This run uses the ASAP7 PDK with modified .lib files. The gates' delay, capacitance and power values were changed, so the results differ from those of the original ASAP7. The other PDK files (.lef, .gds, wire RC) are unchanged.

## src/rtl/control_unit.sv

```systemverilog
// Moore control FSM for the 8-bit accumulator CPU: 2-6 cycles per instruction, outputs decoded from state+opcode.
// No backpressure (memory is single-cycle); optional HALT state for opcode FF under CU_HALT_EN.
module control_unit #(
  parameter int STATE_W = 4
) (
  input  logic               clk,
  input  logic               reset,
  input  logic [7:0]         opcode,
  input  logic               ACisZero,
  output logic               writeEnableAC,
  output logic               writeEnableR,
  output logic               writeEnableMem,
  output logic               PCEnable,
  output logic               instructionRegisterEnable,
  output logic               dataRegisterEnable,
  output logic               MSBaddressEnable,
  output logic               LSBaddressEnable,
  output logic               zeroEnable,
  output logic               muxSelectPC,
  output logic               muxSelectAddress,
  output logic               muxSelectALUtoAC,
  output logic               muxSelectMEM_or_R_toAC,
  output logic [STATE_W-1:0] state,
  output logic               halted
);

  localparam logic [7:0] OP_LDAC = 8'h01;
  localparam logic [7:0] OP_STAC = 8'h02;
  localparam logic [7:0] OP_MVAC = 8'h03;
  localparam logic [7:0] OP_MOVR = 8'h04;
  localparam logic [7:0] OP_JUMP = 8'h05;
  localparam logic [7:0] OP_JMPZ = 8'h06;
  localparam logic [7:0] OP_JPNZ = 8'h07;

  typedef enum logic [STATE_W-1:0] {
    S_FETCH,
    S_DECODE,
    S_ADDR_HI,
    S_ADDR_LO,
    S_JUMP,
    S_MEM_RD,
    S_MEM_LOAD,
    S_MEM_WR,
    S_EXEC
`ifdef CU_HALT_EN
    , S_HALT
`endif
  } state_t;

  typedef struct packed {
    logic we_ac;
    logic we_r;
    logic we_mem;
    logic pc_en;
    logic ir_en;
    logic dr_en;
    logic msb_en;
    logic lsb_en;
    logic z_en;
    logic sel_pc;
    logic sel_addr;
    logic sel_alu_ac;
    logic sel_mem_r;
    logic halt;
  } ctl_t;

  state_t cur;
  state_t nxt;
  ctl_t   ctl;
  logic   is_gamma;
  logic   is_alu;
  logic   is_exec;

  assign is_gamma = (opcode == OP_LDAC) || (opcode == OP_STAC) || (opcode == OP_JUMP) ||
                    (opcode == OP_JMPZ) || (opcode == OP_JPNZ);
  assign is_alu   = (opcode[7:3] == 5'b00001);
  assign is_exec  = is_alu || (opcode == OP_MVAC) || (opcode == OP_MOVR);

  always_ff @(posedge clk or negedge reset) begin
    if (!reset) cur <= S_FETCH;
    else        cur <= nxt;
  end

  always_comb begin
    ctl = '0;
    nxt = cur;
    case (cur)
      S_FETCH: begin
        ctl.ir_en = 1'b1;
        ctl.pc_en = 1'b1;
        nxt       = S_DECODE;
      end
      S_DECODE: begin
        if (is_gamma)     nxt = S_ADDR_HI;
        else if (is_exec) nxt = S_EXEC;
`ifdef CU_HALT_EN
        else if (opcode == 8'hFF) nxt = S_HALT;
`endif
        else              nxt = S_FETCH;
      end
      S_ADDR_HI: begin
        ctl.msb_en = 1'b1;
        ctl.pc_en  = 1'b1;
        nxt        = S_ADDR_LO;
      end
      S_ADDR_LO: begin
        ctl.lsb_en = 1'b1;
        ctl.pc_en  = 1'b1;
        // Branch condition is taken from the Z flag as it stands in this cycle
        case (opcode)
          OP_LDAC: nxt = S_MEM_RD;
          OP_STAC: nxt = S_MEM_WR;
          OP_JUMP: nxt = S_JUMP;
          OP_JMPZ: nxt = ACisZero ? S_JUMP : S_FETCH;
          OP_JPNZ: nxt = ACisZero ? S_FETCH : S_JUMP;
          default: nxt = S_FETCH;
        endcase
      end
      S_JUMP: begin
        ctl.sel_pc = 1'b1;
        ctl.pc_en  = 1'b1;
        nxt        = S_FETCH;
      end
      S_MEM_RD: begin
        ctl.sel_addr = 1'b1;
        ctl.dr_en    = 1'b1;
        nxt          = S_MEM_LOAD;
      end
      S_MEM_LOAD: begin
        ctl.sel_alu_ac = 1'b1;
        ctl.sel_mem_r  = 1'b1;
        ctl.we_ac      = 1'b1;
        nxt            = S_FETCH;
      end
      S_MEM_WR: begin
        ctl.sel_addr = 1'b1;
        ctl.we_mem   = 1'b1;
        nxt          = S_FETCH;
      end
      S_EXEC: begin
        if (opcode == OP_MVAC) begin
          ctl.we_r = 1'b1;
        end else if (opcode == OP_MOVR) begin
          ctl.sel_alu_ac = 1'b1;
          ctl.we_ac      = 1'b1;
        end else if (is_alu) begin
          ctl.we_ac = 1'b1;
          ctl.z_en  = 1'b1;
        end
        nxt = S_FETCH;
      end
`ifdef CU_HALT_EN
      S_HALT: begin
        ctl.halt = 1'b1;
        nxt      = S_HALT;
      end
`endif
      default: nxt = S_FETCH;
    endcase
  end

  // Every output is held low combinationally while reset is asserted
  assign writeEnableAC             = ctl.we_ac      & reset;
  assign writeEnableR              = ctl.we_r       & reset;
  assign writeEnableMem            = ctl.we_mem     & reset;
  assign PCEnable                  = ctl.pc_en      & reset;
  assign instructionRegisterEnable = ctl.ir_en      & reset;
  assign dataRegisterEnable        = ctl.dr_en      & reset;
  assign MSBaddressEnable          = ctl.msb_en     & reset;
  assign LSBaddressEnable          = ctl.lsb_en     & reset;
  assign zeroEnable                = ctl.z_en       & reset;
  assign muxSelectPC               = ctl.sel_pc     & reset;
  assign muxSelectAddress          = ctl.sel_addr   & reset;
  assign muxSelectALUtoAC          = ctl.sel_alu_ac & reset;
  assign muxSelectMEM_or_R_toAC    = ctl.sel_mem_r  & reset;
  assign halted                    = ctl.halt       & reset;
  assign state                     = cur;

endmodule
```

## config.mk

```make
export PLATFORM = asap7
export DESIGN_NAME = control_unit
export DESIGN_NICKNAME = d
export VERILOG_FILES = /design/src/rtl/control_unit.sv
export SDC_FILE = /design/constraint.sdc
export NUM_CORES = 1
export LEC_CHECK = 0
export BUFFER_PORTS_ARGS = -buffer_cell BUFx4_ASAP7_75t_R
export CORE_AREA = 1 1 5.1 5.3
export CORNER = TC
export DETAILED_ROUTE_END_ITERATION = 16
export DIE_AREA = 0 0 6.1 6.3
export GPL_TIMING_DRIVEN = 0
export PLACE_DENSITY = 0.75
export SETUP_SLACK_MARGIN = 10.0
export SYNTH_ARGS = -nofsm -noshare
export SYNTH_HDL_FRONTEND = slang
export SYNTH_SLANG_ARGS = --single-unit
export TC_NLDM_LIB_FILES = /design/modified/asap7sc7p5t_AO_RVT_TT_nldm_211120.lib /design/modified/asap7sc7p5t_INVBUF_RVT_TT_nldm_220122.lib /design/modified/asap7sc7p5t_OA_RVT_TT_nldm_211120.lib /design/modified/asap7sc7p5t_SIMPLE_RVT_TT_nldm_211120.lib /design/modified/asap7sc7p5t_SEQ_RVT_TT_nldm_220123.lib
```

## constraint.sdc

```tcl
# times in ps, capacitances in fF
create_clock -name clk -period 170 [get_ports clk]
set_input_delay 0 -clock clk [delete_from_list [all_inputs] [get_ports clk]]
set_output_delay 0 -clock clk [all_outputs]
set_load 1 [all_outputs]
```

## asap7_excerpts/config.mk

```make
# Some lines of asap7/config.mk
# The design's config.mk overrides what is set with ?=.
export DONT_USE_CELLS          = *x1p*_ASAP7* *xp*_ASAP7*
export DONT_USE_CELLS          += SDF* ICG*
export PLACE_DENSITY ?= 0.60
export MIN_ROUTING_LAYER       ?= M2
export MIN_CLK_ROUTING_LAYER   ?= M4
export MAX_ROUTING_LAYER       ?= M7
```

## asap7_excerpts/tech.lef

```lef
# Some lines of asap7/lef/asap7_tech_1x_201209.lef
LAYER M2
  TYPE ROUTING ;
  DIRECTION HORIZONTAL ;
  WIDTH 0.018 ;
  PITCH 0.045 0.036 ;
END M2
LAYER M3
  TYPE ROUTING ;
  DIRECTION VERTICAL ;
  PITCH 0.036 ;
  WIDTH 0.018 ;
END M3
LAYER M4
  TYPE ROUTING ;
  DIRECTION HORIZONTAL ;
  PITCH 0.048 ;
  WIDTH 0.024 ;
END M4
LAYER M5
  TYPE ROUTING ;
  DIRECTION VERTICAL ;
  PITCH 0.048 ;
  WIDTH 0.024 ;
END M5
LAYER M6
  TYPE ROUTING ;
  DIRECTION HORIZONTAL ;
  PITCH 0.064 ;
  WIDTH 0.032 ;
END M6
LAYER M7
  TYPE ROUTING ;
  DIRECTION VERTICAL ;
  PITCH 0.064 ;
  WIDTH 0.032 ;
  TYPE ROUTING ;
  DIRECTION VERTICAL ;
END M7
# Some lines of asap7/lef/asap7sc7p5t_28_R_1x_220121a.lef
SITE asap7sc7p5t
  CLASS CORE ;
  SIZE 0.054 BY 0.270 ;
END asap7sc7p5t
```

## asap7_excerpts/setRC.tcl

```tcl
# Some lines of asap7/setRC.tcl
# Resistance in kohm and capacitance in fF, per um of wire. Final timing uses extracted values instead.
set_layer_rc -layer M2 -resistance 4.62311E-02 -capacitance 1.84542E-01
set_layer_rc -layer M3 -resistance 3.63251E-02 -capacitance 1.53955E-01
set_layer_rc -layer M4 -resistance 2.03083E-02 -capacitance 1.89434E-01
set_layer_rc -layer M5 -resistance 1.93005E-02 -capacitance 1.71593E-01
set_layer_rc -layer M6 -resistance 1.18619E-02 -capacitance 1.76146E-01
set_layer_rc -layer M7 -resistance 1.25311E-02 -capacitance 1.47030E-01
set_wire_rc -signal -resistance 3.23151E-02 -capacitance 1.73323E-01
set_wire_rc -clock -resistance 5.13971E-02 -capacitance 1.44549E-01
```

## asap7_excerpts/modified/cells.lib

```liberty
/* Modified .lib (not the original ASAP7 values) */
/* An excerpt, not the whole library; the values are the modified ones that the flow read. It holds,
   for a selection of cell families, the type with the most instances after synthesis (run 1). Some
   cells of the worst setup path after synthesis (run 1) are included. Delay tables are given for
   some arcs of that path, cut to the rows and columns near its slews and loads. The other tables
   are samples, cut to their first index points. All files have the units and conditions of the
   first. Everything else is left out. */
/* /design/modified/asap7sc7p5t_AO_RVT_TT_nldm_211120.lib (modified) */
library (asap7sc7p5t_AO_RVT_TT_nldm_211120) {
  delay_model : table_lookup;
  capacitive_load_unit (1,ff);
  leakage_power_unit : "1pW";
  time_unit : "1ps";
  voltage_unit : "1V";
  nom_voltage : 0.7;
  lu_table_template (delay_template_7x7_x1) {
    variable_1 : input_net_transition;
    variable_2 : total_output_net_capacitance;
  }
  power_lut_template (power_template_7x7_x1) {
    variable_1 : input_transition_time;
    variable_2 : total_output_net_capacitance;
  }
  cell (AO21x1_ASAP7_75t_R) {
    area : 0.08748;
    leakage_power () {
      value : 83.7198;
    }
    pin (Y) {
      direction : output;
      function : "(A1 * A2) + (B)";
      max_capacitance : 46.08;
      timing () {
        related_pin : "A1";
        timing_sense : positive_unate;
        timing_type : combinational;
        cell_rise (delay_template_7x7_x1) {
          index_1 ("5, 10, 20");
          index_2 ("0.72, 1.44");
          values ( \
            "10.2654, 12.2802", \
            "10.9475, 12.9613", \
            "12.2004, 14.2164" \
          );
        }
      }
      internal_power () {
        related_pin : "B";
        when : "(!A1 * !A2)";
        rise_power (power_template_7x7_x1) {
          index_1 ("5, 10, 20");
          index_2 ("0.72, 1.44, 2.88");
          values ( \
            "0.0808576, 0.0841008, 0.086756", \
            "0.0775296, 0.0805896, 0.0833424", \
            "0.0742688, 0.0768478, 0.0803216" \
          );
        }
      }
    }
    pin (A1) {
      direction : input;
      capacitance : 0.583826;
    }
    pin (A2) {
      direction : input;
      capacitance : 0.598521;
    }
    pin (B) {
      direction : input;
      capacitance : 0.599274;
    }
  }
}
/* /design/modified/asap7sc7p5t_INVBUF_RVT_TT_nldm_220122.lib (modified) */
library (asap7sc7p5t_INVBUF_RVT_TT_nldm_211120) {
  lu_table_template (delay_template_7x7_x1) {
    variable_1 : input_net_transition;
    variable_2 : total_output_net_capacitance;
  }
  cell (BUFx2_ASAP7_75t_R) {
    area : 0.0729;
    leakage_power () {
      value : 77.7628;
    }
    pin (Y) {
      direction : output;
      function : "A";
      max_capacitance : 92.16;
      timing () {
        related_pin : "A";
        timing_sense : positive_unate;
        timing_type : combinational;
        cell_rise (delay_template_7x7_x1) {
          index_1 ("5, 10");
          index_2 ("1.44, 2.88");
          values ( \
            "11.6546, 13.9364", \
            "12.878, 15.1118" \
          );
        }
      }
    }
    pin (A) {
      direction : input;
      capacitance : 0.582364;
    }
  }
  cell (INVx1_ASAP7_75t_R) {
    area : 0.04374;
    leakage_power () {
      value : 47.5777;
    }
    pin (Y) {
      direction : output;
      function : "!A";
      max_capacitance : 46.08;
      timing () {
        related_pin : "A";
        timing_sense : negative_unate;
        timing_type : combinational;
        cell_rise (delay_template_7x7_x1) {
          index_1 ("5, 10");
          index_2 ("0.72, 1.44");
          values ( \
            "3.66079, 5.21586", \
            "4.61066, 6.15643" \
          );
        }
      }
    }
    pin (A) {
      direction : input;
      capacitance : 0.830704;
    }
  }
}
/* /design/modified/asap7sc7p5t_OA_RVT_TT_nldm_211120.lib (modified) */
library (asap7sc7p5t_OA_RVT_TT_nldm_211120) {
  lu_table_template (delay_template_7x7_x1) {
    variable_1 : input_net_transition;
    variable_2 : total_output_net_capacitance;
  }
  cell (OA21x2_ASAP7_75t_R) {
    area : 0.10206;
    leakage_power () {
      value : 87.1328;
    }
    pin (Y) {
      direction : output;
      function : "(A1 * B) + (A2 * B)";
      max_capacitance : 92.16;
      timing () {
        related_pin : "A1";
        timing_sense : positive_unate;
        timing_type : combinational;
        cell_rise (delay_template_7x7_x1) {
          index_1 ("5, 10");
          index_2 ("1.44, 2.88, 5.76");
          values ( \
            "15.9865, 18.7817, 23.633", \
            "17.1392, 19.9324, 24.7778" \
          );
        }
      }
    }
    pin (A1) {
      direction : input;
      capacitance : 0.565778;
    }
    pin (A2) {
      direction : input;
      capacitance : 0.596589;
    }
    pin (B) {
      direction : input;
      capacitance : 0.584107;
    }
  }
}
/* /design/modified/asap7sc7p5t_SIMPLE_RVT_TT_nldm_211120.lib (modified) */
library (asap7sc7p5t_SIMPLE_RVT_TT_nldm_211120) {
  lu_table_template (delay_template_7x7_x1) {
    variable_1 : input_net_transition;
    variable_2 : total_output_net_capacitance;
  }
  power_lut_template (power_template_7x7_x1) {
    variable_1 : input_transition_time;
    variable_2 : total_output_net_capacitance;
  }
  cell (AND3x1_ASAP7_75t_R) {
    area : 0.08748;
    leakage_power () {
      value : 58.4408;
    }
    pin (Y) {
      direction : output;
      function : "(A * B * C)";
      max_capacitance : 46.08;
      timing () {
        related_pin : "C";
        timing_sense : positive_unate;
        timing_type : combinational;
        cell_rise (delay_template_7x7_x1) {
          index_1 ("10, 20, 40, 80");
          index_2 ("0.72, 1.44");
          values ( \
            "15.0563, 17.3766", \
            "16.1422, 18.4563", \
            "17.9414, 20.3123", \
            "20.697, 23.1176" \
          );
        }
      }
      internal_power () {
        related_pin : "C";
        rise_power (power_template_7x7_x1) {
          index_1 ("5, 10, 20");
          index_2 ("0.72, 1.44");
          values ( \
            "0.0663434, 0.0692374", \
            "0.0641617, 0.0669231", \
            "0.0609454, 0.0634508" \
          );
        }
      }
    }
    pin (A) {
      direction : input;
      capacitance : 0.542575;
    }
    pin (B) {
      direction : input;
      capacitance : 0.508774;
    }
    pin (C) {
      direction : input;
      capacitance : 0.508107;
    }
  }
  cell (AND4x1_ASAP7_75t_R) {
    area : 0.10206;
    pin (Y) {
      direction : output;
      function : "(A * B * C * D)";
      max_capacitance : 46.08;
      timing () {
        related_pin : "D";
        timing_sense : positive_unate;
        timing_type : combinational;
        cell_rise (delay_template_7x7_x1) {
          index_1 ("5, 10");
          index_2 ("0.72, 1.44, 2.88");
          values ( \
            "18.3449, 20.9244, 25.2559", \
            "18.9081, 21.4873, 25.8155" \
          );
        }
      }
    }
    pin (A) {
      direction : input;
      capacitance : 0.54705;
    }
    pin (B) {
      direction : input;
      capacitance : 0.508319;
    }
    pin (C) {
      direction : input;
      capacitance : 0.50536;
    }
    pin (D) {
      direction : input;
      capacitance : 0.522357;
    }
  }
  cell (NOR2x1_ASAP7_75t_R) {
    area : 0.08748;
    leakage_power () {
      value : 44.3139;
    }
    pin (Y) {
      direction : output;
      function : "(!A * !B)";
      max_capacitance : 46.08;
      timing () {
        related_pin : "B";
        timing_sense : negative_unate;
        timing_type : combinational;
        cell_rise (delay_template_7x7_x1) {
          index_1 ("20, 40");
          index_2 ("1.44, 2.88");
          values ( \
            "14.0844, 19.2445", \
            "18.1684, 24.7959" \
          );
        }
      }
    }
    pin (A) {
      direction : input;
      capacitance : 0.921251;
    }
    pin (B) {
      direction : input;
      capacitance : 0.935806;
    }
  }
  cell (OR3x2_ASAP7_75t_R) {
    area : 0.10206;
    pin (Y) {
      direction : output;
      function : "(A) + (B) + (C)";
      max_capacitance : 92.16;
      timing () {
        related_pin : "B";
        timing_sense : positive_unate;
        timing_type : combinational;
        cell_rise (delay_template_7x7_x1) {
          index_1 ("5, 10");
          index_2 ("1.44, 2.88");
          values ( \
            "10.498, 12.6568", \
            "11.6334, 13.7789" \
          );
        }
      }
    }
    pin (A) {
      direction : input;
      capacitance : 0.555972;
    }
    pin (B) {
      direction : input;
      capacitance : 0.518045;
    }
    pin (C) {
      direction : input;
      capacitance : 0.545642;
    }
  }
  cell (OR5x1_ASAP7_75t_R) {
    area : 0.11664;
    leakage_power () {
      value : 39.1793;
    }
    pin (Y) {
      direction : output;
      function : "(A) + (B) + (C) + (D) + (E)";
      max_capacitance : 46.08;
    }
    pin (A) {
      direction : input;
      capacitance : 0.485661;
    }
    pin (B) {
      direction : input;
      capacitance : 0.441487;
    }
    pin (C) {
      direction : input;
      capacitance : 0.439926;
    }
    pin (D) {
      direction : input;
      capacitance : 0.440518;
    }
    pin (E) {
      direction : input;
      capacitance : 0.475587;
    }
  }
  cell (TIEHIx1_ASAP7_75t_R) {
    area : 0.04374;
    leakage_power () {
      value : 0.508563;
    }
    pin (H) {
      direction : output;
      function : "1";
    }
  }
  cell (XNOR2x2_ASAP7_75t_R) {
    area : 0.16038;
    leakage_power () {
      value : 179.768;
    }
    pin (Y) {
      direction : output;
      function : "(A * B) + (!A * !B)";
      max_capacitance : 92.16;
      timing () {
        related_pin : "A";
        timing_sense : positive_unate;
        timing_type : combinational;
        when : "B";
        cell_rise (delay_template_7x7_x1) {
          index_1 ("5, 10");
          index_2 ("1.44, 2.88, 5.76");
          values ( \
            "18.0987, 21.1532, 26.3985", \
            "19.053, 22.107, 27.3535" \
          );
        }
      }
    }
    pin (A) {
      direction : input;
      capacitance : 0.894843;
    }
    pin (B) {
      direction : input;
      capacitance : 0.86512;
    }
  }
}
/* /design/modified/asap7sc7p5t_SEQ_RVT_TT_nldm_220123.lib (modified) */
library (asap7sc7p5t_SEQ_RVT_TT_nldm_220123) {
  lu_table_template (delay_template_7x7) {
    variable_1 : input_net_transition;
    variable_2 : total_output_net_capacitance;
  }
  power_lut_template (passive_power_template_7x1) {
    variable_1 : input_transition_time;
  }
  cell (DFFASRHQNx1_ASAP7_75t_R) {
    area : 0.37908;
    leakage_power () {
      value : 124.079;
    }
    pin (QN) {
      direction : output;
      function : "IQN";
      max_capacitance : 46.08;
      timing () {
        related_pin : "CLK";
        timing_sense : non_unate;
        timing_type : rising_edge;
        cell_fall (delay_template_7x7) {
          index_1 ("5, 10");
          index_2 ("1.44, 2.88, 5.76");
          values ( \
            "38.3678, 44.3626, 53.2259", \
            "39.5062, 45.504, 54.3672" \
          );
        }
      }
    }
    pin (CLK) {
      direction : input;
      capacitance : 0.472157;
      internal_power () {
        when : "(!D * !RESETN * !SETN * !QN)";
        rise_power (passive_power_template_7x1) {
          index_1 ("5, 10");
          values ( \
            "0.18157, 0.179593" \
          );
        }
      }
    }
    pin (D) {
      direction : input;
      capacitance : 0.572913;
    }
    pin (RESETN) {
      direction : input;
      capacitance : 0.754586;
    }
    pin (SETN) {
      direction : input;
      capacitance : 1.10104;
    }
    ff (IQN,IQNN) {
      clear : "!SETN";
      clocked_on : "CLK";
      next_state : "!D";
      preset : "!RESETN";
    }
  }
}
```

The following results are with the modified .lib, not the original.
Word level (Yosys, flattened, before mapping):

Cells that the tools add are included.
Widths: inputs -> output; s select.

* eq/ne operators: 16
* magnitude comparators: 0
* reductions and logical operators: 9
* mux-type cells: 27
* add/sub/neg operators: 0
* shifts and indexed selects: 0
* $mul: 0
* divide/modulo/power cells: 0
* bitwise logic cells: 13

Operators with widths (number)
* $eq 8x3->1 const B: 4
* $pmux 4 s5: 1
* $mux 1: 19
* $eq 4x3->1 const B: 4
* $eq 8x2->1 const B: 2
* $pmux 3 s5: 1
* $and 1x1->1: 13
* $eq 4x2->1 const B: 2
* $eq 8x1->1 const B: 1
* $mux 4: 2
* $logic_or 1x1->1: 6
* $mux 3: 2
* $eq 5x1->1 const B: 1
* $eq 4x1->1 const B: 1
* $eq 4x4->1 const B: 1
* $logic_not 4->1: 1
* $pmux 1 s2: 2
* $reduce_or 4->1: 1
* $reduce_or 2->1: 1

* flip-flop bits (word level): 4
* ROM bits: 0
* bits in writable memories: 0
* input port bits: 11
* output and inout port bits: 18
* bits in latches: 0
* memories kept: 0

Depth between registers and ports, before layout:

Gate-level depths: netlist (run 1).

* depth in word-level cells: 7
* gate-level depth with buffers: 4
* mapped depth without buffers: 4

Worst setup path after synthesis (run 1):

No wires, ideal clock.

* path kind: register -> register
* from: register cur[0] (netlist: state[0])
* to: register cur[1] (netlist: state[1])
* data arrival time: 112.2 ps
* period minus slack after synthesis: 124.2 ps
* path slack: 45.8 ps
* data required time: 158.1 ps
* cell stages (with the launch flop): 5
* path through: DFFASRHQNx1 -> NOR2x1 -> AND3x1 -> AND4x1 -> OR3x2

* word-level cells in the longest chain between the ends: 2
* elaborated cells between the ends (all ways): 6
* those cells by class: eq/ne: 4; mux: 1; reduce/logical: 1

Ends and longest elaborated chain
* start, declared: line 67 `state_t cur;`
* start signal, assigned: line 81 `else cur <= nxt;`
* $eq 4x3->1 (tied with other cells): line 87 `case (cur)`
* $pmux 4 s5 (*): line 87
* net nxt[1]: line 68 `state_t nxt;`

The timed path passes the listed nets; every way through them passes the cells marked *.

Worst setup path after layout (run 1):

* from: register cur[2] (netlist: state[2])
* to: output muxSelectALUtoAC

* word-level cells in the longest chain between the ends: 3
* elaborated cells between the ends (all ways): 4
* those cells by class: eq/ne: 2; mux: 1; bitwise: 1

Ends and longest elaborated chain
* $eq 4x4->1 or $eq 4x3->1 (tied branches): line 87
* $pmux 1 s2 (*): line 87
* $and 1x1->1 (*): line 174 `assign muxSelectALUtoAC = ctl.sel_alu_ac & reset;`
* end, declared: line 21 `output logic muxSelectALUtoAC,`

Mark *: on every way between the ends. The rest lies on a longest branch, timed or not.

Cells and area after synthesis (run 1), for the excerpt's cell types:

Cells by type
* AND3x1: number 10, area of all instances 0.875 sq um
* DFFASRHQNx1: number 4, area of all instances 1.516 sq um
* AND4x1: number 4, area of all instances 0.408 sq um
* AO21x1: number 4, area of all instances 0.350 sq um
* NOR2x1: number 4, area of all instances 0.350 sq um
* INVx1: number 4, area of all instances 0.175 sq um
* OR5x1: number 2, area of all instances 0.233 sq um
* OA21x2: number 2, area of all instances 0.204 sq um
* BUFx2: number 2, area of all instances 0.146 sq um
* XNOR2x2: number 1, area of all instances 0.160 sq um
* OR3x2: number 1, area of all instances 0.102 sq um
* TIEHIx1: number 1, area of all instances 0.044 sq um
* types not in the excerpt (13): number 22, area of all instances 2.318 sq um
* all cells: number 61, area of all instances 6.882 sq um

Slew, load and delay along the worst setup path after synthesis (run 1):

No wires, ideal clock.

* path kind: register -> register
* clock arrival at the launching flip-flop: 0.0 ps

Arcs
* DFFASRHQNx1: arc CLK -> QN, transitions rise -> fall, input transition 0.0 ps, output load 5.05 fF, cell delay 49.9 ps
* NOR2x1: arc B -> Y, transitions fall -> rise, input transition 34.3 ps, output load 1.48 fF, cell delay 17.2 ps
* AND3x1: arc C -> Y, transitions rise -> rise, input transition 21.2 ps, output load 1.01 fF, cell delay 17.2 ps
* AND4x1: arc D -> Y, transitions rise -> rise, input transition 9.9 ps, output load 0.51 fF, cell delay 18.1 ps
* OR3x2: arc B -> Y, transitions rise -> rise, input transition 8.0 ps, output load 0.57 fF, cell delay 9.9 ps

* data arrival time: 112.2 ps
* data required time: 158.1 ps
* path slack: 45.8 ps

The following results are with the modified .lib, not the original.
==> impl_metrics.ini, run 1 <==
[floorplan]
rows = 15
initial_utilization_pct = 42.0
die_area_um2 = 38.4
die_h_um = 6.30
die_x_um = 6.10
core-area_um2 = 16.4
boundaryPins = 29

[grt]
grt_pass1_wl_um = 286
grt_pass1_vias = 716
grt_max_degree = 11
grt_usage_pct = 5.74
grt_overflow = 0

[placement]
post-dp-hpwl_um = 136
dp.cells = 121
gp_congestion = 0.509
post_dp_cell_area_um2 = 10.6
io_buffers = 27

[sta]
setup_viol = 0
fin_crit_ps = 152
final_max_slew_viol_count = 0
max_slew.worst_pin.slew_ps = 40.1
rsz0062_at_grt = false
max_freq_mhz = 6570
finalCritPeriodShare_pct = 89.5
slew_headroom_pct = 87.5
finalHoldViolCount = 0
tns_ps = 0
clock_skew_ps = 0.804

[synth]
synthCells = 61
synth_comb_area_leader = simple AND/OR/NAND/NOR gates
yosys_most_used_dff = DFFASRHQNx1
synth_adder_area_share_pct = 0
synth_seq_cells = 4
synthSimpleGateAreaFrac_pct = 48.9
synth_most_common_cell = AND3x1
synth-xor-area-share_pct = 4.66
synthArstFlopShare_pct = 100
syn_area_um2 = 6.88
ys_types = 25
synth_top_cell_by_area = DFFASRHQNx1
synth_compound_area_share_pct = 16.7
synth_top_cell_area_share_pct = 22.0
synth.avg_cell_area_um2 = 0.113
synth_commonest_cells = 10 x AND3x1, 8 x AND2x2
synth_area_leaders = DFFASRHQNx1 22%, AND3x1 13%, AND2x2 10%
seq_area_frac_synth_pct = 22.0
yosysWarnings = 1

[clock_network]
path_clk_slew_ps = 6
cts_resized = 0
cts_made_buffers = 3
cts_sinks = 4
cts_tree = done
cts_root_buf = BUFx2
cts_max_level = 1
clk_path_buf_depth = 2
clock_latency_ps = 23

[setup_path]
critPathArrivalTime_ps = 152
regToRegEndpoint = state[1]$_DFF_PN0_
reg2reg_depth = 5
r2r_slack_ps = 37
cp_max_fo = 6
required_ps = 170
critPathKind = reg2out
r2r_start = state[1]$_DFF_PN0_
crit_path_start = state[2]$_DFF_PN0_
end_kind = primary output
worstSetupStartpointType = register

[power]
power_w = 0.000101
ir_drop_mv = 3.21
p_leak_nw = 6.69
power_density_nw_per_um2 = 8910

[route]
dr.pass1.iters = 2
drc = 0
num_vias = 748
ant_nets = 0
wl_um = 170
wl_per_cell_um = 1.31
drt-initial-drc-count = 15
viasPerCell = 5.75

[job]
max_cap_violations = 0

[finish]
n_fill_cell = 94
num_antenna_cells = 0
drive_gt1_share_pct = 58.0
final_nets = 113
largest_reg_flops = 4
area_growth_pct = 64.8
fin_cells = 130
final_area_um2 = 11.3

[hold_path]
min_path_type = in2async

[status]
status = complete, no violations
-- what timing repair did --
| action | CTS | global route |
|---|---|---|
| setup buffers | 1 | 3 |
| hold buffers | 2 | 0 |
| setup endpoints to repair | 2 | 1 |
| hold endpoints to repair | 4 | 0 |
-- per-layer routing --
layer	global-route usage (%)	part of all wire, %	wire length [um]
M2	11.1	31	53
M3	10.8	49	84
M4	2.75	14	23
M5	3.59	5.3	9
M6	0	0	0
M7	0	0	0
-- worst max-delay path, stage by stage (launching register included) --
cell and delay [ps]:
DFFASRHQNx1 51, INVx2 11, AND3x1 24, AND3x1 18, AO21x1 10, BUFx4 15
-- stage by stage --
step / hold WS, ps / setup WS, ps / util (%)
2_1_floorplan: -14.0 / 45.8 / -
3_3_place_gp: 2.01 / 29.3 / 64.9
3_5_place_dp: 2.08 / 28.8 / 64.9
4_1_cts: 1.63 / 12.2 / 67.6
5_1_grt: 1.80 / 13.8 / 69.2
6_report: 1.67 / 17.8 / 69.2
-- cell usage in the layout (no fill, tap or decap) --
| master | count |
|---|---|
| AND4x1 | 4 |
| OA21x2 | 2 |
| NOR3x1 | 1 |
| AND2x2 | 8 |
| AOI211x1 | 1 |
| AO21x1 | 4 |
| BUFx4 | 27 |
| OR3x2 | 1 |
| AND3x1 | 10 |
| AO221x2 | 1 |
| NOR2x1 | 4 |
| TIELOx1 | 1 |
| INVx2 | 2 |
| AO33x2 | 1 |
| OR4x1 | 1 |
| BUFx3 | 3 |
| INVx1 | 4 |
| OR5x1 | 2 |
| AND4x2 | 1 |
| BUFx2 | 8 |
| XNOR2x2 | 1 |
| DFFASRHQNx1 | 4 |
| OR2x2 | 1 |
| OA211x2 | 1 |
| AND5x1 | 2 |
| TIEHIx1 | 4 |
| XOR2x2 | 1 |
-- report_power, final --
group / leakage (nW) / switching [W] / internal, W
Clock: 0.117 / 0.0000108 / 0.0000159
Combinational: 6.31 / 0.0000280 / 0.0000289
Sequential: 0.261 / 0.00000197 / 0.0000154
Total: 6.69 / 0.0000408 / 0.0000602
-- final cells by class --
| class | instances | area (um^2) | share of cell area, % |
|---|---|---|---|
| multi-input combinational | 47 | 4.84 | 42.7 |
| timing repair buffer | 33 | 3.24 | 28.5 |
| sequential | 4 | 1.52 | 13.4 |
| tap | 30 | 0.875 | 7.71 |
| inverter | 6 | 0.292 | 2.57 |
| clock buffer | 3 | 0.219 | 1.93 |
| tie | 5 | 0.219 | 1.93 |
| buffer | 2 | 0.146 | 1.29 |
-- worst max path at each step --
| stage | slack, ps | to |
|---|---|---|
| CTS | 12 | muxSelectALUtoAC |
| global route | 14 | muxSelectALUtoAC |
| finish | 18 | muxSelectALUtoAC |
| global placement | 29 | muxSelectALUtoAC |
| detailed placement | 29 | muxSelectALUtoAC |
| floorplan | 46 | state[1]$_DFF_PN0_ |
-- kinds of logic after synthesis --
group           count (synthesis)
buf+inv                         8
simple gates                   35
other cells                     2
compound gates                 10
xor+xnor                        2
flops                           4
Power figures use the tool's default switching activity.
==> inputs of run 2 (changes only) <==
--- a/config.mk
+++ b/config.mk
@@ -12,6 +12,7 @@
 export DIE_AREA = 0 0 6.1 6.3
 export GPL_TIMING_DRIVEN = 0
 export PLACE_DENSITY = 0.75
+export RECOVER_POWER = 100
 export SETUP_SLACK_MARGIN = 10.0
 export SYNTH_ARGS = -nofsm -noshare
 export SYNTH_HDL_FRONTEND = slang
The following results are with the modified .lib, not the original.
==> run 2 against run 1 <==
Fmax increased by 0.34%. Clock skew increased by 0.071 ps. Worst setup slack improved by 0.52 ps. Largest cell class unchanged. First-iteration DRC count increased by 6.7%. Sequential share of layout area increased by 0.052 points. Global-route usage unchanged.
==> impl_metrics.ini, run 2 (synthesis gave the netlist of run 1 again) <==
[grt]
grt_usage_pct = 5.74
grt_max_degree = 11
grt_overflow = 0
grt_pass1_vias = 716
grt_pass1_wl_um = 286

[floorplan]
die_x_um = 6.10
core-area_um2 = 16.4
rows = 15
boundaryPins = 29
initial_utilization_pct = 42.0
die_area_um2 = 38.4
die_h_um = 6.30

[power]
ir_drop_mv = 3.09
p_leak_nw = 6.59
power_density_nw_per_um2 = 8850

[sta]
final_max_slew_viol_count = 0
max_freq_mhz = 6590
max_slew.worst_pin.slew_ps = 39.6
tns_ps = 0
clock_skew_ps = 0.875
slew_headroom_pct = 87.6
finalHoldViolCount = 0
setup_ws_ps = 18.3
finalCritPeriodShare_pct = 89.2
fin_crit_ps = 152
whs_ps = 1.63
rsz0062_at_grt = false
setup_viol = 0

[finish]
n_fill_cell = 96
final_cell_mix = 27 x BUFx4, 10 x AND3x1, 10 x BUFx2
drive_gt1_share_pct = 57.0
final_common_cell = BUFx4
largest_reg_flops = 4
fin_util_pct = 68.9
area_growth_pct = 64.2
final_nets = 113
num_antenna_cells = 0
fin_cells = 130

[route]
viasPerCell = 5.55
wl_um = 171
num_vias = 721
wl_per_cell_um = 1.32
drt-initial-drc-count = 16
dr.pass1.iters = 3
ant_nets = 0
drc = 0

[clock_network]
cts_root_buf = BUFx2
clk_path_buf_depth = 2
clock_latency_ps = 23
cts_made_buffers = 3
cts_resized = 0
cts_sinks = 4
path_clk_slew_ps = 7
cts_max_level = 1
cts_tree = done

[setup_path]
reg2reg_depth = 5
required_ps = 170
critPathArrivalTime_ps = 152
cp_max_fo = 6
critPathKind = reg2out
worstSetupStartpointType = register
end_kind = primary output

[status]
status = complete, no violations

[job]
max_cap_violations = 0

[placement]
io_buffers = 27
dp.cells = 121
dpl_worst_slack_ps = 28.8
post-dp-hpwl_um = 136
gp_congestion = 0.509

[hold_path]
min_path_type = in2async
==> run 2: cell count changes in the layout (fill, tap and decap cells not counted) <==
cell	change
BUFx2	+2
BUFx3	-2
INVx1	+1
INVx2	-1
==> run 2: power breakdown <==
group	leakage, nW	internal, W	switching [W]
sequential	0.261	0.0000154	0.00000194
clock	0.117	0.0000159	0.0000108
combinational	6.21	0.0000279	0.0000280
==> run 2: critical path: stages, from the launching register on <==
cell and delay (ps):
DFFASRHQNx1 51, INVx2 10, AND3x1 24, AND3x1 18
AO21x1 10, BUFx4 15
==> run 2: what timing repair did <==
item                       in CTS  in global routing
hold endpoints to repair        4                  0
setup buffers                   1                  3
cloned                          0                  0
pin swaps                       0                  0
hold buffers                    2                  0
setup endpoints to repair       2                  1
==> run 2: area by class of cell <==
class	instances	area (um^2)	share of cell area, %
Buffer	2	0.146	1.29
Clock buffer	3	0.219	1.94
Inverter	6	0.277	2.45
Multi-Input combinational cell	47	4.84	42.8
Sequential cell	4	1.52	13.4
Tap cell	30	0.875	7.74
Tie cell	5	0.219	1.94
Timing Repair Buffer	33	3.21	28.4
==> run 2: final timing paths <==
| path | start | to | slack [ps] |
|---|---|---|---|
| setup reg to reg | state[0]$_DFF_PN0_ | state[1]$_DFF_PN0_ | 36 |
| hold reg to reg | state[1]$_DFF_PN0_ | state[3]$_DFF_PN0_ | 63 |
| min in group clk | opcode[7] | state[3]$_DFF_PN0_ | 9 |
| max in group asynchronous | reset | state[3]$_DFF_PN0_ | 157 |
| hold / removal | reset | state[2]$_DFF_PN0_ | 2 |
| setup / recovery | state[2]$_DFF_PN0_ | muxSelectALUtoAC | 18 |
==> run 2: layer usage <==
layer	routed length [um]	GRT usage, %
M7	0	0
M6	0	0
M5	8	3.59
M4	22	2.75
M3	86	10.8
M2	53	11.1
==> run 2: stage by stage <==
stage / instance area (um^2) / total power [W]
finish: 11.3 / 0.000100
global route: 11.3 / 0.000105
CTS: 11.1 / 0.000101
detailed placement: 10.6 / 0.0000698
global placement: 10.6 / 0.0000692
floorplan: 7.01 / 0.0000474
==> inputs of run 3 (changes only) <==
--- a/config.mk
+++ b/config.mk
@@ -11,7 +11,7 @@
 export DETAILED_ROUTE_END_ITERATION = 16
 export DIE_AREA = 0 0 6.1 6.3
 export GPL_TIMING_DRIVEN = 0
-export PLACE_DENSITY = 0.75
+export PLACE_DENSITY = 0.76
 export RECOVER_POWER = 100
 export SETUP_SLACK_MARGIN = 10.0
 export SYNTH_ARGS = -nofsm -noshare
The following results are with the modified .lib, not the original.
==> run 3 against run 2 <==
Final cell count stayed put. Via count is 0.55% higher. Count of clock-buffer cells in the layout stayed put. Core utilization stayed put. Critical path depth stayed put. Power is 0.25% lower. Global-route usage is 0.33 points lower. Highest routed layer unchanged.
==> impl_metrics.ini, run 3 (synthesis gave the netlist of run 1 again) <==
[status]
status = complete, no violations

[sta]
tns_ps = 0
final_max_slew_viol_count = 0
slew_headroom_pct = 86.7
setup_viol = 0
rsz0062_at_grt = false
finalCritPeriodShare_pct = 90.7
max_freq_mhz = 6480
fin_crit_ps = 154
clock_skew_ps = 0.868
setup_ws_ps = 15.8
finalHoldViolCount = 0
max_slew.worst_pin.slew_ps = 42.7

[clock_network]
clock_latency_ps = 23
clk_path_buf_depth = 2
cts_sinks = 4
path_clk_slew_ps = 6
cts_tree = done
cts_made_buffers = 3
cts_max_level = 1
cts_root_buf = BUFx2

[route]
wl_m2_um = 56
wl_um = 168
viasPerCell = 5.58
wl_m4_um = 26
dr_wl_m3_um = 80
ant_nets = 0
drt-initial-drc-count = 18
wl_per_cell_um = 1.29
drc = 0
num_vias = 725
dr.pass1.iters = 2

[grt]
grt_usage_pct = 5.41
grt_overflow = 0
m3_usage_pct = 10.3
grt_max_degree = 11
top_usage_layer = M2
m2_usage_pct = 10.8
grt_pass1_vias = 667
grt_pass1_wl_um = 271
m4_usage_pct = 3.56

[setup_path]
end_kind = primary output
cp_slowest_cell = DFFASRHQNx1
slowest_delay_ps = 53
cp_max_fo = 7
critPathArrivalTime_ps = 154
path_delay_family = flip-flops
required_ps = 170
critPathKind = reg2out
cpMostUsedCell = AND3x1
path_cells = INVx2, AND3x1, AND3x1, AO21x1, BUFx4
worstSetupStartpointType = register
critical_path_buf_inv_count = 2

[power]
p_leak_nw = 6.59
power_density_nw_per_um2 = 8830
ir_drop_mv = 2.51

[finish]
final_common_cell = BUFx4
final_cell_mix = 27 x BUFx4, 10 x AND3x1, 10 x BUFx2
num_antenna_cells = 0
area_growth_pct = 64.2
drive_gt1_share_pct = 57.0
register_area_um2 = 1.52
largest_reg_flops = 4
final_nets = 113
multiInputGateArea_um2 = 4.84
fin_cells = 130
n_fill_cell = 95

[floorplan]
core-area_um2 = 16.4
die_area_um2 = 38.4
boundaryPins = 29
initial_utilization_pct = 42.0
rows = 15
die_x_um = 6.10
die_h_um = 6.30

[placement]
dpl_worst_slack_ps = 28.8
dp.cells = 121
post-dp-hpwl_um = 132
gp_congestion = 0.464
io_buffers = 27

[job]
max_cap_violations = 0

[hold_path]
min_path_type = in2async
-- run 3: cell counts in the layout (fill, tap and decap cells not counted) --
No cell type changed its count.
-- run 3: cell type report --
| type | count | share of cell area [%] |
|---|---|---|
| Multi-Input combinational cell | 47 | 42.8 |
| Clock buffer | 3 | 1.94 |
| Buffer | 2 | 1.29 |
| Timing Repair Buffer | 33 | 28.4 |
| Tie cell | 5 | 1.94 |
| Inverter | 6 | 2.45 |
| Tap cell | 30 | 7.74 |
| Sequential cell | 4 | 13.4 |
-- run 3: power breakdown --
group	internal (W)	leakage, nW	switching (W)
logic	0.0000279	6.21	0.0000279
clock network	0.0000159	0.117	0.0000108
registers	0.0000154	0.261	0.00000184
total	0.0000593	6.59	0.0000405
-- run 3: worst register-to-register path: stages, from the launching register on --
cell	delay (ps)
DFFASRHQNx1	39
BUFx2	21
NOR2x1	15
AND3x1	18
AND4x1	19
OR3x2	10
-- run 3: path summary, 6_finish.rpt --
| path | slack (ps) | cells after the start | from | to |
|---|---|---|---|---|
| worst min register to register | 59 | 2 | state[1]$_DFF_PN0_ | state[3]$_DFF_PN0_ |
| max in group asynchronous | 157 | 3 | reset | state[0]$_DFF_PN0_ |
| worst max-delay path | 16 | 5 | state[2]$_DFF_PN0_ | muxSelectALUtoAC |
| min in group clk | 10 | 3 | opcode[7] | state[3]$_DFF_PN0_ |
| worst min-delay path | 1 | 3 | reset | state[2]$_DFF_PN0_ |
| worst max register to register | 37 | 5 | state[0]$_DFF_PN0_ | state[1]$_DFF_PN0_ |
-- run 3: metrics by stage --
stage | hold slack [ps] | area, um^2 | util [%] | total power [W]
after floorplan | -14.0 | 7.01 | - | 0.0000474
after global placement | 1.89 | 10.6 | 64.9 | 0.0000693
after detailed placement | 2.00 | 10.6 | 64.9 | 0.0000697
after CTS | 1.44 | 11.1 | 67.6 | 0.000101
after global routing | 1.75 | 11.3 | 68.9 | 0.000104
final | 1.35 | 11.3 | 68.9 | 0.0000997
-- run 3: metal layers --
metal / share of wire [%] / up-vias
M7: 0 / -
M6: 0 / 0
M5: 1.8 / 0
M4: 15 / 9
M3: 48 / 51
M2: 33 / 366
M1: - / 299
-- run 3: repair_timing --
item,in CTS,in global routing
setup buffers,1,3
setup endpoints to repair,2,1
hold buffers,2,0
gates resized for setup,0,0
pin swaps,0,0
endpoints found under the hold margin,4,0
